$ cat src/rtl/mem_access_stage.sv
// Memory access stage: passes ALU results to writeback and runs loads/stores over a req/ack data port.
// Define MEM_ACCESS_STATS_EN to enable the load/store/stall/error counters; otherwise they read as zero.
`timescale 1ns/1ps
module mem_access_stage #(
  parameter int PCSIZE = 16,
  parameter int XLEN   = 32
) (
  input  logic              clk,
  input  logic              rst_n,
  input  logic              ex_valid,
  output logic              ex_ready,
  input  logic [XLEN-1:0]   ex_result,
  input  logic [XLEN-1:0]   ex_rs2,
  input  logic [4:0]        ex_rd,
  input  logic              ex_regwrite,
  input  logic              ex_memread,
  input  logic              ex_memwrite,
  input  logic [2:0]        ex_funct3,
  input  logic [PCSIZE-1:0] ex_pc,
  output logic              dmem_req,
  output logic              dmem_we,
  output logic [XLEN-1:0]   dmem_addr,
  output logic [XLEN-1:0]   dmem_wdata,
  output logic [3:0]        dmem_be,
  input  logic              dmem_ack,
  input  logic [XLEN-1:0]   dmem_rdata,
  output logic              wb_valid,
  output logic              wb_regwrite,
  output logic [4:0]        wb_rd,
  output logic [XLEN-1:0]   wb_data,
  output logic [PCSIZE-1:0] wb_pc,
  output logic              lsu_err,
  output logic [31:0]       stat_loads,
  output logic [31:0]       stat_stores,
  output logic [31:0]       stat_stall_cycles,
  output logic [31:0]       stat_errs
);

  typedef enum logic {IDLE, WAIT} state_t;

  state_t            state_q, state_d;
  logic              dmem_req_q, dmem_req_d;
  logic              dmem_we_q, dmem_we_d;
  logic [XLEN-1:0]   dmem_addr_q, dmem_addr_d;
  logic [XLEN-1:0]   dmem_wdata_q, dmem_wdata_d;
  logic [3:0]        dmem_be_q, dmem_be_d;
  logic              wb_valid_q, wb_valid_d;
  logic              wb_regwrite_q, wb_regwrite_d;
  logic [4:0]        wb_rd_q, wb_rd_d;
  logic [XLEN-1:0]   wb_data_q, wb_data_d;
  logic [PCSIZE-1:0] wb_pc_q, wb_pc_d;
  logic              lsu_err_q, lsu_err_d;
  logic [4:0]        rd_q, rd_d;
  logic [PCSIZE-1:0] pc_q, pc_d;
  logic [2:0]        funct3_q, funct3_d;
  logic [1:0]        off_q, off_d;
  logic              regwrite_q, regwrite_d;
  logic              isLoad_q, isLoad_d;

  logic              accept, isMem, funcOk, misaligned, accErr;
  logic [1:0]        off;
  logic [3:0]        laneBe;
  logic [XLEN-1:0]   storeData, loadWord, loadData;

  assign ex_ready = (state_q == IDLE);
  assign accept   = ex_valid & ex_ready;
  assign isMem    = ex_memread | ex_memwrite;
  assign off      = ex_result[1:0];

  // Decode legality, alignment and byte lanes of the incoming access.
  always_comb begin
    funcOk     = 1'b0;
    misaligned = 1'b0;
    case (ex_funct3)
      3'b000: funcOk = 1'b1;
      3'b001: begin funcOk = 1'b1; misaligned = off[0]; end
      3'b010: begin funcOk = 1'b1; misaligned = |off; end
      3'b100: funcOk = ex_memread;
      3'b101: begin funcOk = ex_memread; misaligned = off[0]; end
      default: funcOk = 1'b0;
    endcase
    accErr = (ex_memread & ex_memwrite) | ~funcOk | misaligned;
    case (ex_funct3[1:0])
      2'b00: begin laneBe = 4'b0001 << off;              storeData = {4{ex_rs2[7:0]}};  end
      2'b01: begin laneBe = off[1] ? 4'b1100 : 4'b0011;  storeData = {2{ex_rs2[15:0]}}; end
      default: begin laneBe = 4'b1111;                   storeData = ex_rs2;            end
    endcase
  end

  always_comb begin
    loadWord = dmem_rdata >> {off_q, 3'b000};
    case (funct3_q)
      3'b000:  loadData = {{24{loadWord[7]}}, loadWord[7:0]};
      3'b001:  loadData = {{16{loadWord[15]}}, loadWord[15:0]};
      3'b100:  loadData = {24'd0, loadWord[7:0]};
      3'b101:  loadData = {16'd0, loadWord[15:0]};
      default: loadData = dmem_rdata;
    endcase
  end

  always_comb begin
    state_d       = state_q;
    dmem_req_d    = dmem_req_q;
    dmem_we_d     = dmem_we_q;
    dmem_addr_d   = dmem_addr_q;
    dmem_wdata_d  = dmem_wdata_q;
    dmem_be_d     = dmem_be_q;
    wb_valid_d    = 1'b0;
    wb_regwrite_d = wb_regwrite_q;
    wb_rd_d       = wb_rd_q;
    wb_data_d     = wb_data_q;
    wb_pc_d       = wb_pc_q;
    lsu_err_d     = 1'b0;
    rd_d          = rd_q;
    pc_d          = pc_q;
    funct3_d      = funct3_q;
    off_d         = off_q;
    regwrite_d    = regwrite_q;
    isLoad_d      = isLoad_q;
    case (state_q)
      IDLE: begin
        if (accept) begin
          if (!isMem) begin
            wb_valid_d    = 1'b1;
            wb_data_d     = ex_result;
            wb_rd_d       = ex_rd;
            wb_regwrite_d = ex_regwrite;
            wb_pc_d       = ex_pc;
          end else if (accErr) begin
            wb_valid_d    = 1'b1;
            lsu_err_d     = 1'b1;
            wb_regwrite_d = 1'b0;
            wb_rd_d       = ex_rd;
            wb_data_d     = ex_result;
            wb_pc_d       = ex_pc;
          end else begin
            state_d      = WAIT;
            rd_d         = ex_rd;
            pc_d         = ex_pc;
            funct3_d     = ex_funct3;
            off_d        = off;
            regwrite_d   = ex_regwrite;
            isLoad_d     = ex_memread;
            dmem_req_d   = 1'b1;
            dmem_we_d    = ex_memwrite;
            dmem_addr_d  = {ex_result[XLEN-1:2], 2'b00};
            dmem_be_d    = laneBe;
            dmem_wdata_d = ex_memwrite ? storeData : '0;
          end
        end
      end
      WAIT: begin
        // Request fields stay frozen until the memory acknowledges.
        if (dmem_ack) begin
          state_d       = IDLE;
          dmem_req_d    = 1'b0;
          dmem_we_d     = 1'b0;
          dmem_be_d     = 4'b0000;
          dmem_addr_d   = '0;
          dmem_wdata_d  = '0;
          wb_valid_d    = 1'b1;
          wb_rd_d       = rd_q;
          wb_pc_d       = pc_q;
          wb_regwrite_d = isLoad_q & regwrite_q;
          wb_data_d     = isLoad_q ? loadData : '0;
        end
      end
      default: state_d = IDLE;
    endcase
  end

  always_ff @(posedge clk or negedge rst_n) begin
    if (!rst_n) begin
      state_q       <= IDLE;
      dmem_req_q    <= 1'b0;
      dmem_we_q     <= 1'b0;
      dmem_addr_q   <= '0;
      dmem_wdata_q  <= '0;
      dmem_be_q     <= 4'b0000;
      wb_valid_q    <= 1'b0;
      wb_regwrite_q <= 1'b0;
      wb_rd_q       <= '0;
      wb_data_q     <= '0;
      wb_pc_q       <= '0;
      lsu_err_q     <= 1'b0;
      rd_q          <= '0;
      pc_q          <= '0;
      funct3_q      <= '0;
      off_q         <= '0;
      regwrite_q    <= 1'b0;
      isLoad_q      <= 1'b0;
    end else begin
      state_q       <= state_d;
      dmem_req_q    <= dmem_req_d;
      dmem_we_q     <= dmem_we_d;
      dmem_addr_q   <= dmem_addr_d;
      dmem_wdata_q  <= dmem_wdata_d;
      dmem_be_q     <= dmem_be_d;
      wb_valid_q    <= wb_valid_d;
      wb_regwrite_q <= wb_regwrite_d;
      wb_rd_q       <= wb_rd_d;
      wb_data_q     <= wb_data_d;
      wb_pc_q       <= wb_pc_d;
      lsu_err_q     <= lsu_err_d;
      rd_q          <= rd_d;
      pc_q          <= pc_d;
      funct3_q      <= funct3_d;
      off_q         <= off_d;
      regwrite_q    <= regwrite_d;
      isLoad_q      <= isLoad_d;
    end
  end

  assign dmem_req    = dmem_req_q;
  assign dmem_we     = dmem_we_q;
  assign dmem_addr   = dmem_addr_q;
  assign dmem_wdata  = dmem_wdata_q;
  assign dmem_be     = dmem_be_q;
  assign wb_valid    = wb_valid_q;
  assign wb_regwrite = wb_regwrite_q;
  assign wb_rd       = wb_rd_q;
  assign wb_data     = wb_data_q;
  assign wb_pc       = wb_pc_q;
  assign lsu_err     = lsu_err_q;

`ifdef MEM_ACCESS_STATS_EN
  logic [31:0] stat_loads_q, stat_stores_q, stat_stall_q, stat_errs_q;
  logic        ackInWait;

  assign ackInWait = (state_q == WAIT) & dmem_ack;

  // Counters wrap naturally at 2^32.
  always_ff @(posedge clk or negedge rst_n) begin
    if (!rst_n) begin
      stat_loads_q  <= '0;
      stat_stores_q <= '0;
      stat_stall_q  <= '0;
      stat_errs_q   <= '0;
    end else begin
      if (ackInWait & isLoad_q)              stat_loads_q  <= stat_loads_q + 32'd1;
      if (ackInWait & ~isLoad_q)             stat_stores_q <= stat_stores_q + 32'd1;
      if ((state_q == WAIT) & ~dmem_ack)     stat_stall_q  <= stat_stall_q + 32'd1;
      if (lsu_err_d)                         stat_errs_q   <= stat_errs_q + 32'd1;
    end
  end

  assign stat_loads        = stat_loads_q;
  assign stat_stores       = stat_stores_q;
  assign stat_stall_cycles = stat_stall_q;
  assign stat_errs         = stat_errs_q;
`else
  assign stat_loads        = '0;
  assign stat_stores       = '0;
  assign stat_stall_cycles = '0;
  assign stat_errs         = '0;
`endif

endmodule

$ cat config.mk
export PLATFORM = asap7
export DESIGN_NAME = mem_access_stage
export DESIGN_NICKNAME = d
export VERILOG_FILES = /design/src/rtl/mem_access_stage.sv
export SDC_FILE = /design/constraint.sdc
export NUM_CORES = 1
export LEC_CHECK = 0
export ABC_AREA = 1
export BUFFER_PORTS_ARGS = -buffer_cell BUFx2_ASAP7_75t_R
export CAP_MARGIN = 10
export CORE_ASPECT_RATIO = 1.25
export CORE_MARGIN = 1.5
export CORE_UTILIZATION = 30
export CORNER = BC
export DETAILED_ROUTE_END_ITERATION = 8
export SYNTH_ARGS = -nofsm -noshare
export SYNTH_HDL_FRONTEND = slang
export SYNTH_SLANG_ARGS = --single-unit
$ cat constraint.sdc
# times in ps, capacitances in fF
create_clock -name clk -period 344 [get_ports clk]
set_input_delay 68.8 -clock clk [delete_from_list [all_inputs] [get_ports clk]]
set_output_delay 68.8 -clock clk [all_outputs]
set_load 2 [all_outputs]
==> results by stage, run 1 <==
Outcome:
- The run finished with clean final reports.

Final layout:
- Of the cells placed in the final design, the portion with a size suffix greater than 1 is 25.78%.
- From synthesis to final layout, the design area changed by 21.87%.
- For this run, the post-layout net count is 1685.
- The number of inserted diodes is 0.
- Cells fill 36.91% of the core in the end.

Drt:
- In this run the remaining antenna-violating nets after routing total 0.
- The detailed-route via count is 10.58k.
- The initial DRC count is 121.
- After detailed routing, the average wire length per cell comes to 2.322 um.
- The pre-antenna-repair detailed-routing pass consisted of 4 iterations.
- The number of vias per cell after detailed routing is 6.042.
- In the routed design, unresolved DRC markers number 0.
- The overall routed net length is 4066 um.

Power:
- The power density over the cells is 15000 nW/um2.
- For this design the total switching power over the nets is 0.9868 mW.
- The clock network fraction of total power is 31.8%.
- Per report_power, the combinational group accounts for 36.4% of the total.
- The net switching share of the total power is 37.42%.
- The sequential fraction of design power is 31.8%.
- The internal power of the cells totals 1.650 mW.
- The leakage power figure is 77.94 nW.
- The maximum vdd ir drop is 5.044 mV.

Clock tree:
- Clock latency on the worst-skew pair, taken at its later pin, is 60 ps.
- In this run the post-CTS setup repair buffer count came out at 0.
- The number of hold buffers added after CTS was 0.
- The number of clock buffers added by TritonCTS is 17.
- Counting every sink on the clock net gives 153.
- The H-tree generated during clock tree synthesis spans 4 levels.
- The root buffer cell chosen for the clock tree is BUFx8.
- TritonCTS built the clock tree.
- The post-cts repair resize count is 0.
- The maximum number of buffers from clock root to sink is 2.
- After clock tree synthesis, the clock-pin slew on the worst setup and hold paths is 11 ps.

Hold path:
- The type of the worst min-delay path is input port to asynchronous set/reset pin.

Timing:
- The peak clock frequency supported by timing is 3740 MHz.
- The count of endpoints failing hold in the final timing report was 0.
- Setup repair after global routing left no endpoint under its margin.
- The final max-slew violation count is 0.
- The total of endpoints with negative setup slack in the final report is 0.
- Between clock sinks in the finished design, the worst skew comes to 5.022 ps.
- The final setup TNS is 0 ps.
- The post-route minimum period is 267.4 ps.
- The relative max-transition margin is 52.84%.
- The final period utilization is 77.73%.
- The transition time at the pin with the least slew margin is 150.9 ps.

Synthesis:
- The post-synthesis instance area is 144.3 um2.
- After synthesis, the cell types taking the most area are DFFASRHQNx1 40%, BUFx2 8.9%, INVx1 7.4%.
- In the synthesized netlist the async set-or-reset flop fraction comes to 100.0%.
- The number of warning messages in the yosys log is 1.
- In the synthesized netlist the dominant register cell turns out to be DFFASRHQNx1.
- The part of the Yosys area used for sequential elements is 40.20%.
- The largest area contributor in the netlist is DFFASRHQNx1.
- Dividing the synthesized area by the synthesized cell count gives 0.1234 um2.
- The synthesized netlist contains 24 unique library cells.
- The flip-flop and latch count after synthesis is 153.
- The number of standard cells after synthesis is 1169.
- In this run the biggest area consumer among cell types represents 40.20% of the synthesized area.

Global route:
- After global routing the overflow that remains totals 0.
- In the global route stage, overall resource usage came out at 7.849%.
- The via count of the first global-routing pass is 10.18k.
- The first global-routing pass estimated 6034 um of wire.
- The pin count of the biggest net entering global routing is 72.

Floorplan:
- The initial utilization of the core area, before any placement, comes to 30.29%.
- 382 I/O pins were placed.
- The floorplan step defined a die boundary enclosing 622.3 um2.
- The die boundary height is 27.52 um.
- The row count is 90.
- The total area inside the core boundary comes to 476.3 um2.
- The die boundary width is 22.62 um.

Placed design:
- The count of buffers added on input and output ports is 251.
- The weighted congestion at the end of routability-driven global placement is 0.5676.
- The detailed-placement wirelength estimate is 3222 um.

Critical path:
- Grouping stages by cell kind, the critical path spends the most delay in buffers and inverters.
- Traced cell by cell, the critical path runs through BUFx3, INVx1, BUFx3, NOR2x1, NAND2x1, AOI21x1, OAI21x1, AOI21x1.
- The critical path endpoint category is a flop.
- The required arrival time at the worst endpoint is 395 ps.
- The standard cell with the maximum stage delay on the critical path is INVx1.
- The data arrival time at the worst-slack endpoint is 319 ps.
- The startpoint type of the worst setup path is a flop.
- The count of buffering cells on the critical path with inverters included is 3.
- The critical path's largest stage delay is 48 ps.
- The largest fanout on the critical path is 28.
- The class of the most critical setup path is flop to flop.

Flow run:
- The count of max-cap constraint violations is 0.
[cell type report]
cell class	instances	area (um2)
tap	180	5.249
inverter	246	10.80
timing repair buffer	279	21.17
multi-input combinational	578	61.29
clock inverter	9	0.7727
sequential	153	58.00
clock buffer	23	6.167
fill	2486	300.5
tie	283	12.38
[power groups by stage]
stage / Clock, mW / Combinational, mW / Sequential (mW)
after floorplan: 0 / 0.742 / 0.831
after global placement: 0 / 0.961 / 0.850
after detailed placement: 0 / 0.967 / 0.850
after CTS: 0.855 / 0.970 / 0.840
after global routing: 0.877 / 1.01 / 0.848
final: 0.838 / 0.959 / 0.839
[worst paths after layout]
path / start / end / slack [ps] / depth (start not counted)
max: off_q[0]$_DFFE_PN0P_ / wb_data[14]$_DFFE_PN0P_ / 77 / 8
max reg2reg: off_q[0]$_DFFE_PN0P_ / wb_data[14]$_DFFE_PN0P_ / 77 / 8
max in group asynchronous: rst_n / dmem_wdata[24]$_DFFE_PN0P_ / 257 / 2
min: rst_n / wb_data[3]$_DFFE_PN0P_ / 7 / 1
min reg2reg: dmem_addr[11]$_DFFE_PN0P_ / dmem_addr[11]$_DFFE_PN0P_ / 37 / 1
min in group clk: ex_result[27] / dmem_addr[27]$_DFFE_PN0P_ / 19 / 3
[stage by stage]
step           instance area, um2  hold WS, ps  total power [mW]  setup WS (ps)  cells
3_5_place_dp                168.9        37.61             1.817          51.38   1719
5_1_grt                     175.8        3.695             2.740          67.99   1751
3_3_place_gp                168.9        37.23             1.812          51.75   1719
4_1_cts                     175.8        3.560             2.665          76.05   1751
2_1_floorplan               156.6        36.26             1.573          102.4   1450
6_report                    175.8        6.586             2.637          76.61   1751
[sequential cells by signal, indices dropped and copies added (netlist names)]
register,cells
dmem_wdata,32
wb_data,32
dmem_addr,30
pc_q,16
wb_pc,16
rd_q,5
wb_rd,5
dmem_be,4
funct3_q,3
off_q,2
dmem_req,1
dmem_we,1
isLoad_q,1
lsu_err,1
regwrite_q,1
state_q,1
wb_regwrite,1
wb_valid,1
[metal layers]
| metal | track usage [%] | wire (um) | part of all wire (%) |
|---|---|---|---|
| M7 | 0 | 0 | 0 |
| M6 | 0 | 0 | 0 |
| M5 | 3.210 | 230 | 5.7 |
| M4 | 3.458 | 397 | 9.8 |
| M3 | 15.23 | 1889 | 46 |
| M2 | 16.71 | 1549 | 38 |
[cells in the mapped netlist, types with 2 or more instances]
cell	number
OA21x2	41
DFFASRHQNx1	153
NAND2x2	3
OAI22x1	64
NOR3x1	24
BUFx2	177
OA211x2	10
NAND2x1	118
NOR2x1	73
INVx1	243
NOR2x2	2
AND3x1	4
OAI21x1	71
AO21x1	63
INVx2	3
AND2x2	35
AOI21x1	67
BUFx3	12
[logic make-up after synthesis]
family / after synthesis / share of synthesized area [%]
other cells: 2 / 0.06063
simple gates: 261 / 17.25
flops: 153 / 40.20
compound gates: 317 / 25.23
buf+inv: 436 / 17.26
[cells in the final DEF (no fill, tap or decap), drive strengths merged, types with 4 or more instances in the layout]
cell type    n
BUF        302
INV        255
DFFASRHQN  153
TIEHI      153
TIELO      130
NAND2      121
NOR2        75
OAI21       71
AOI21       67
OAI22       64
AO21        63
OA21        41
AND2        35
NOR3        24
OA211       10
AND3         4
No activity file was read; power rests on OpenSTA's default activity.
==> run 2, diff against run 1 <==
==> constraint.sdc (replaced) <==
# times in ps, capacitances in fF
create_clock -name clk -period 281 [get_ports clk]
set_input_delay 56.2 -clock clk [delete_from_list [all_inputs] [get_ports clk]]
set_output_delay 56.2 -clock clk [all_outputs]
set_load 2 [all_outputs]
==> run 2 against run 1 <==
  * Flip-flop and latch count did not move
  * Power rose by 23%
  * The flow now finishes with violations (negative hold slack)
  * Register-to-register slack got worse by 43 ps
  * Clock power rose by 23%
  * Sequential share of layout area fell by 0.37 points
  * Clock-buffer cell count fell by 1
  * Clock skew rose by 11 ps
  * Via count rose by 1.7%
  * Routed wire length rose by 0.17%
  * Core utilization rose by 0.41 points
  * Worst hold slack got worse by 7.5 ps
  * First-iteration DRC count rose by 43%
  * Largest cell class unchanged
==> results by stage, run 2 (synthesis gave the netlist of run 1 again) <==
Outcome:
- The flow ran to the end, but the final reports show violations.
- The checks that failed: negative hold slack.

Global route:
- The total overflow left after global routing is 0.
- The total routing resource utilization after global routing is 7.871%.
- The pin count of the biggest net entering global routing is 39.
- The first global-routing pass estimated 6025 um of wire.
- The via count of the first global-routing pass is 10.14k.

Final layout:
- The post-layout instance area is 177.8 um2.
- Compared with the post-synthesis result, the final layout area differs by 23.23%.
- Cells with a size suffix above 1 make up 26.67% of the layout.
- The final cell utilization of the core is 37.33%.
- The layout net count is 1708.
- The number of inserted diodes is 0.
- The most common cell after layout, fill and taps aside is BUFx2.
- The library cells used most frequently in the layout, excluding fill and tap cells, are 267 x BUFx2, 243 x INVx1, 153 x DFFASRHQNx1, 153 x TIEHIx1, 130 x TIELOx1.
- Excluding fillers, the count of instances in the completed layout stands at 1770.

Timing:
- The transition time at the pin with the least slew margin is 114.8 ps.
- The final period utilization is 88.52%.
- The worst hold slack is -0.8941 ps.
- Between clock sinks in the finished design, the worst skew comes to 16.36 ps.
- The peak clock frequency supported by timing is 4020 MHz.
- The relative max-transition margin is 64.14%.
- The count of endpoints failing hold in the final timing report is 8.
- The final setup TNS is 0 ps.
- The final max-slew violation count was 0.
- Setup repair after global routing left no endpoint under its margin.
- The total of endpoints with negative setup slack in the final report is 0.
- For the finished layout, the period the worst path requires is 248.7 ps.

Clock tree:
- The maximum number of buffers from clock root to sink is 2.
- The total clock sinks is 153.
- Clock tree synthesis inserted a total of 17 buffers.
- TritonCTS built the clock tree.
- In this run the post-CTS setup repair buffer count came out at 0.
- The H-tree was split into 4 levels.
- The post-cts repair resize count is 0.
- The later pin in the worst-skew pair is clocked with a latency of 69 ps.
- After clock tree synthesis, the clock-pin slew on the worst setup and hold paths is 11 ps.
- The cell chosen for the clock root is BUFx8.
- Buffers inserted to repair hold after CTS numbered 6.

Placed design:
- After legalization and detailed placement, the total HPWL measured 3255 um.
- The number of placed cells counting well taps is 1725.
- The weighted congestion at the end of routability-driven global placement is 0.5697.
- The count of buffers added on input and output ports is 251.
- The instance area at placement is 169.8 um2.

Critical path:
- The data arrival time at the worst-slack endpoint is 193 ps.
- The worst setup path is of the flop to output port kind.
- In this run the worst path has a maximum fanout of 34.
- The critical path endpoint category is an output port.
- STA puts the critical path data required time at 225 ps.
- The length in cells of the worst reg-to-reg path is 7.
- The startpoint type of the worst setup path is a flop.

Drt:
- In the routed design, unresolved DRC markers number 0.
- Using the TritonRoute via totals, the vias-per-cell ratio works out to 6.076.
- After detailed routing, the average wire length per cell comes to 2.301 um.
- After detailed routing, no signal wire sits above M5.
- The overall routed net length is 4073 um.
- Detailed routing placed a total of 423 um of wire on M4.
- The count of nets left with antenna violations once routing finished came out at 0.
- The length of routed M3 wiring is 1883 um.
- The number of detailed-route iterations in the first pass is 4.
- Across all layers, the routed design uses 10.76k vias.
- The initial DRC count is 173.
- After detailed routing, the wire length on M2 is 1531 um.

Hold path:
- The worst hold path belongs to the class input port to asynchronous set/reset pin.

Flow run:
- The count of max-cap constraint violations is 0.

Floorplan:
- For this design the top-level I/O count stands at 382.
- The floorplan step defined a die boundary enclosing 622.3 um2.
- For this configuration, the core starts out at a cell density of 30.29%.
- The die boundary width is 22.62 um.
- The core area is 476.3 um2.
- The row count is 90.
- The die boundary height is 27.52 um.

Power:
- The final total power is 3.238 mW.
- The power density over the cells is 18210 nW/um2.
- The maximum vdd ir drop is 5.999 mV.
- For this design the static power due to leakage is 79.69 nW.
==> run 2: cell count changes in the layout (fill, tap and decap cells not counted), moves of 3 or more <==
cell | previous run | this run
BUFx6f | 7 | 14
BUFx2 | 253 | 267
BUFx8 | 2 | 5
INVx4 | 6 | 2
==> run 2: per-layer routing <==
| layer | vias up | global-route usage [%] |
|---|---|---|
| M2 | 5848 | 16.94 |
| M1 | 4041 | - |
| M3 | 677 | 15.12 |
| M5 | 0 | 3.146 |
| M4 | 189 | 3.532 |
| M7 | - | 0 |
| M6 | 0 | 0 |
==> run 2: layout make-up <==
cell class	count	area [um2]
clock inverters	6	0.4957
clock buffers	22	6.240
fillers	2483	298.5
well taps	180	5.249
repair buffers	302	23.34
tie cells	283	12.38
inverters	246	10.80
flip-flops and latches	153	58.00
multi-input cells	578	61.29
==> run 2: per-stage QoR <==
step                      hold slack, ps  setup slack, ps
after detailed placement           37.72            30.59
after floorplan                    36.26            52.03
final                            -0.8941            32.26
after CTS                          2.035            28.84
after global placement             37.44            32.39
after global routing              0.9644            26.16
==> run 2: critical path, stage by stage (launching register included) <==
cell,delay (ps)
DFFASRHQNx1,53
BUFx3,33
BUFx2,30
==> run 2: where the power goes <==
part / switching [mW] / internal [mW]
Sequential: 0.109 / 0.917
Combinational: 0.712 / 0.472
Clock: 0.372 / 0.656
Total: 1.19 / 2.05
==> run 2: worst paths after layout <==
check	startpoint	to	slack (ps)
max	state_q$_DFF_PN0_	ex_ready	32
min	rst_n	dmem_addr[6]$_DFFE_PN0P_	-0.9
max reg2reg	state_q$_DFF_PN0_	dmem_wdata[31]$_DFFE_PN0P_	34
min reg2reg	dmem_addr[19]$_DFFE_PN0P_	dmem_addr[19]$_DFFE_PN0P_	37
max in group asynchronous	rst_n	dmem_addr[2]$_DFFE_PN0P_	191
min in group clk	ex_rd[1]	rd_q[1]$_DFFE_PN0P_	-0.3
==> run 3, diff against run 2 <==
--- a/config.mk
+++ b/config.mk
@@ -9,10 +9,11 @@
 export BUFFER_PORTS_ARGS = -buffer_cell BUFx2_ASAP7_75t_R
 export CAP_MARGIN = 10
 export CORE_ASPECT_RATIO = 1.25
-export CORE_MARGIN = 1.5
+export CORE_MARGIN = 2.5
 export CORE_UTILIZATION = 30
 export CORNER = BC
 export DETAILED_ROUTE_END_ITERATION = 8
+export REMOVE_ABC_BUFFERS = 1
 export SYNTH_ARGS = -nofsm -noshare
 export SYNTH_HDL_FRONTEND = slang
 export SYNTH_SLANG_ARGS = --single-unit
==> run 3 against run 2 <==
  * Combinational power about the same
  * Worst hold slack better by 1.9 ps
  * First-iteration DRC count up 16%
  * Flip-flop and latch count unchanged
  * Sequential power about the same
  * The flow now finishes without violations
  * Via count down 0.79%
==> results by stage, run 3 (synthesis gave the netlist of run 1 again) <==
Critical path:
- The critical path's largest stage delay is 52 ps.
- The standard cell with the maximum stage delay on the critical path is DFFASRHQNx1.
- The setup path with the least slack is of type flop to output port.
- The critical path goes through BUFx6f, BUFx2.
- The critical path contains buffers and inverters numbering 2 combined.
- The data arrival time at the worst-slack endpoint is 178 ps.
- The startpoint type of the worst setup path is a flop.
- The critical path endpoint category is an output port.
- Along the worst path, the maximum fanout reaches 42.
- The required arrival time at the worst endpoint is 225 ps.
- The cell family contributing the most delay on the critical path is buffers and inverters.

Placed design:
- The weighted congestion at the end of routability-driven global placement is 0.5467.
- After detailed placement, the total cell area comes to 170.6 um2.
- After legalization and detailed placement, the total HPWL measured 3683 um.
- The count of input and output buffers is 251.

Global route:
- The total routing resource utilization after global routing is 7.245%.
- The pin count of the biggest net entering global routing is 43.
- The first global-routing pass estimated 6403 um of wire.
- The remaining global-route overflow is 0.
- The via count of the first global-routing pass is 10.04k.

Final layout:
- The layout net count is 1700.
- The library cell used most frequently in the layout, excluding fill and tap cells, is BUFx2.
- Cells with a size suffix above 1 make up 26.48% of the layout.
- The area growth from synthesis to layout is 23.91%.
- In the layout the commonest cells are 250 x BUFx2, 243 x INVx1, 153 x DFFASRHQNx1, 153 x TIEHIx1, 130 x TIELOx1.
- The repair_antennas step left the layout with diodes totalling 0.
- The post-layout instance area is 178.8 um2.

Drt:
- Dividing the detail-routed via count by the number of cells gives 6.042.
- The overall routed net length is 4457 um.
- In this run the remaining antenna-violating nets after routing total 0.
- The number of detailed-route iterations in the first pass is 5.
- The post-route DRC violation count is 0.
- The initial DRC count is 200.
- The final route contains 10.67k vias.
- The wire length per cell is 2.524 um.

Clock tree:
- The number of gates resized after CTS was 0.
- The number of buffers created by CTS is 17.
- The total clock sinks is 153.
- TritonCTS built the clock tree.
- Buffers inserted to repair hold after CTS numbered 0.
- For the worst-skew pair, the clock arrives at the later sink with an insertion delay of 61 ps.
- The root buffer cell chosen for the clock tree is BUFx8.
- The clock-pin slew on the worst setup and hold paths is 11 ps.
- Once the clock tree was built, the setup fixing pass inserted 0 buffers.
- CTS built an H-tree with a depth of 4.
- The clock passes through at most 2 buffers.

Timing:
- The peak clock frequency supported by timing is 4267 MHz.
- The clock skew is 4.326 ps.
- The post-route minimum period is 234.4 ps.
- For the pin with the worst max-slew slack, the measured transition is 115.2 ps.
- The final max-slew violation count is 0.
- The final period utilization is 83.40%.
- The tightest hold path in the finished design has a slack of 1.027 ps.
- Setup repair after global routing left no endpoint under its margin.
- The count of endpoints failing hold in the final timing report is 0.
- The total of endpoints with negative setup slack in the final report is 0.
- Measured against its own limit, the worst slew margin works out to 63.99%.

Floorplan:
- The number of primary I/O pins is 382.
- The floorplan step set the die height to 29.52 um.
- The floorplan step defined a core boundary enclosing 475.0 um2.
- The initial utilization of the core area, before any placement, comes to 30.37%.
- Row generation in the floorplan step produced 90 rows.
- The die area is 726.6 um2.
- The floorplan step set the die width to 24.62 um.

Outcome:
- The run finished with clean final reports.

Power:
- IR analysis of the VDD net gives a maximum drop of 6.486 mV.
- The net switching share of the total power is 39.13%.
- The analysis attributes to cell leakage a power of 80.18 nW.
- The clock network accounts for 31.6% of the total power.
- The internal power contribution is 1.975 mW.
- Per report_power, the combinational group accounts for 37.0% of the total.
- For this design the ratio of total power to cell area is 18150 nW/um2.
- The net load switching power is 1.270 mW.
- In this run, flip-flops and latches consume 31.4% of the power.

Hold path:
- The type of the worst min-delay path is input port to asynchronous set/reset pin.

Flow run:
- The count of max-cap constraint violations is 0.
-- run 3: cell types whose count changed in the layout (fill, tap and decap cells not counted), sizes merged --
cell | previous run | this run
BUF | 324 | 311
CKINVDC | 0 | 6
INV | 252 | 255
-- run 3: per-layer routing --
layer | track usage (%) | wire length, um | vias to the layer above
M3 | 12.48 | 1813 | 701
M1 | - | - | 4029
M4 | 5.832 | 725 | 177
M6 | 0 | 0 | 0
M2 | 14.36 | 1587 | 5757
M5 | 3.421 | 330 | 6
M7 | 0 | 0 | -
-- run 3: final timing paths --
check                                          from                         end  slack, ps  cells after the start
max                               state_q$_DFF_PN0_                    ex_ready         47                      2
min                                           rst_n   dmem_addr[16]$_DFFE_PN0P_          1                      1
max reg2reg                       state_q$_DFF_PN0_  dmem_wdata[21]$_DFFE_PN0P_         49                      8
min reg2reg                dmem_addr[4]$_DFFE_PN0P_    dmem_addr[4]$_DFFE_PN0P_         38                      1
max in group asynchronous                     rst_n        isLoad_q$_DFFE_PN0P_        196                      2
min in group clk                       ex_result[9]    dmem_addr[9]$_DFFE_PN0P_          6                      3
-- run 3: power by group through the flow --
stage	sequential, mW	clock (mW)	combinational [mW]
final	1.02	1.03	1.20
after global routing	1.03	1.07	1.28
after CTS	1.02	1.04	1.22
after detailed placement	1.03	0	1.21
after global placement	1.03	0	1.21
after floorplan	1.05	0	0.833
-- run 3: cell type report --
type                    count  area, um2
fillers                  2449      296.2
repair buffers            294      22.89
well taps                 180      5.249
flip-flops and latches    153      58.00
clock buffers              17      5.307
tie cells                 283      12.38
multi-input cells         578      61.29
clock inverters            15      2.858
inverters                 246      10.80
-- run 3: through the flow --
stage / std cells / setup TNS [ps] / total power [mW] / setup slack [ps] / utilization [%]
2_1_floorplan: 1260 / -43770 / 1.882 / -378.4 / -
3_3_place_gp: 1734 / 0 / 2.236 / 30.31 / 35.92
3_5_place_dp: 1734 / 0 / 2.245 / 27.65 / 35.92
4_1_cts: 1766 / 0 / 3.279 / 37.39 / 37.64
5_1_grt: 1766 / 0 / 3.373 / 36.17 / 37.64
6_report: 1766 / 0 / 3.245 / 46.64 / 37.64
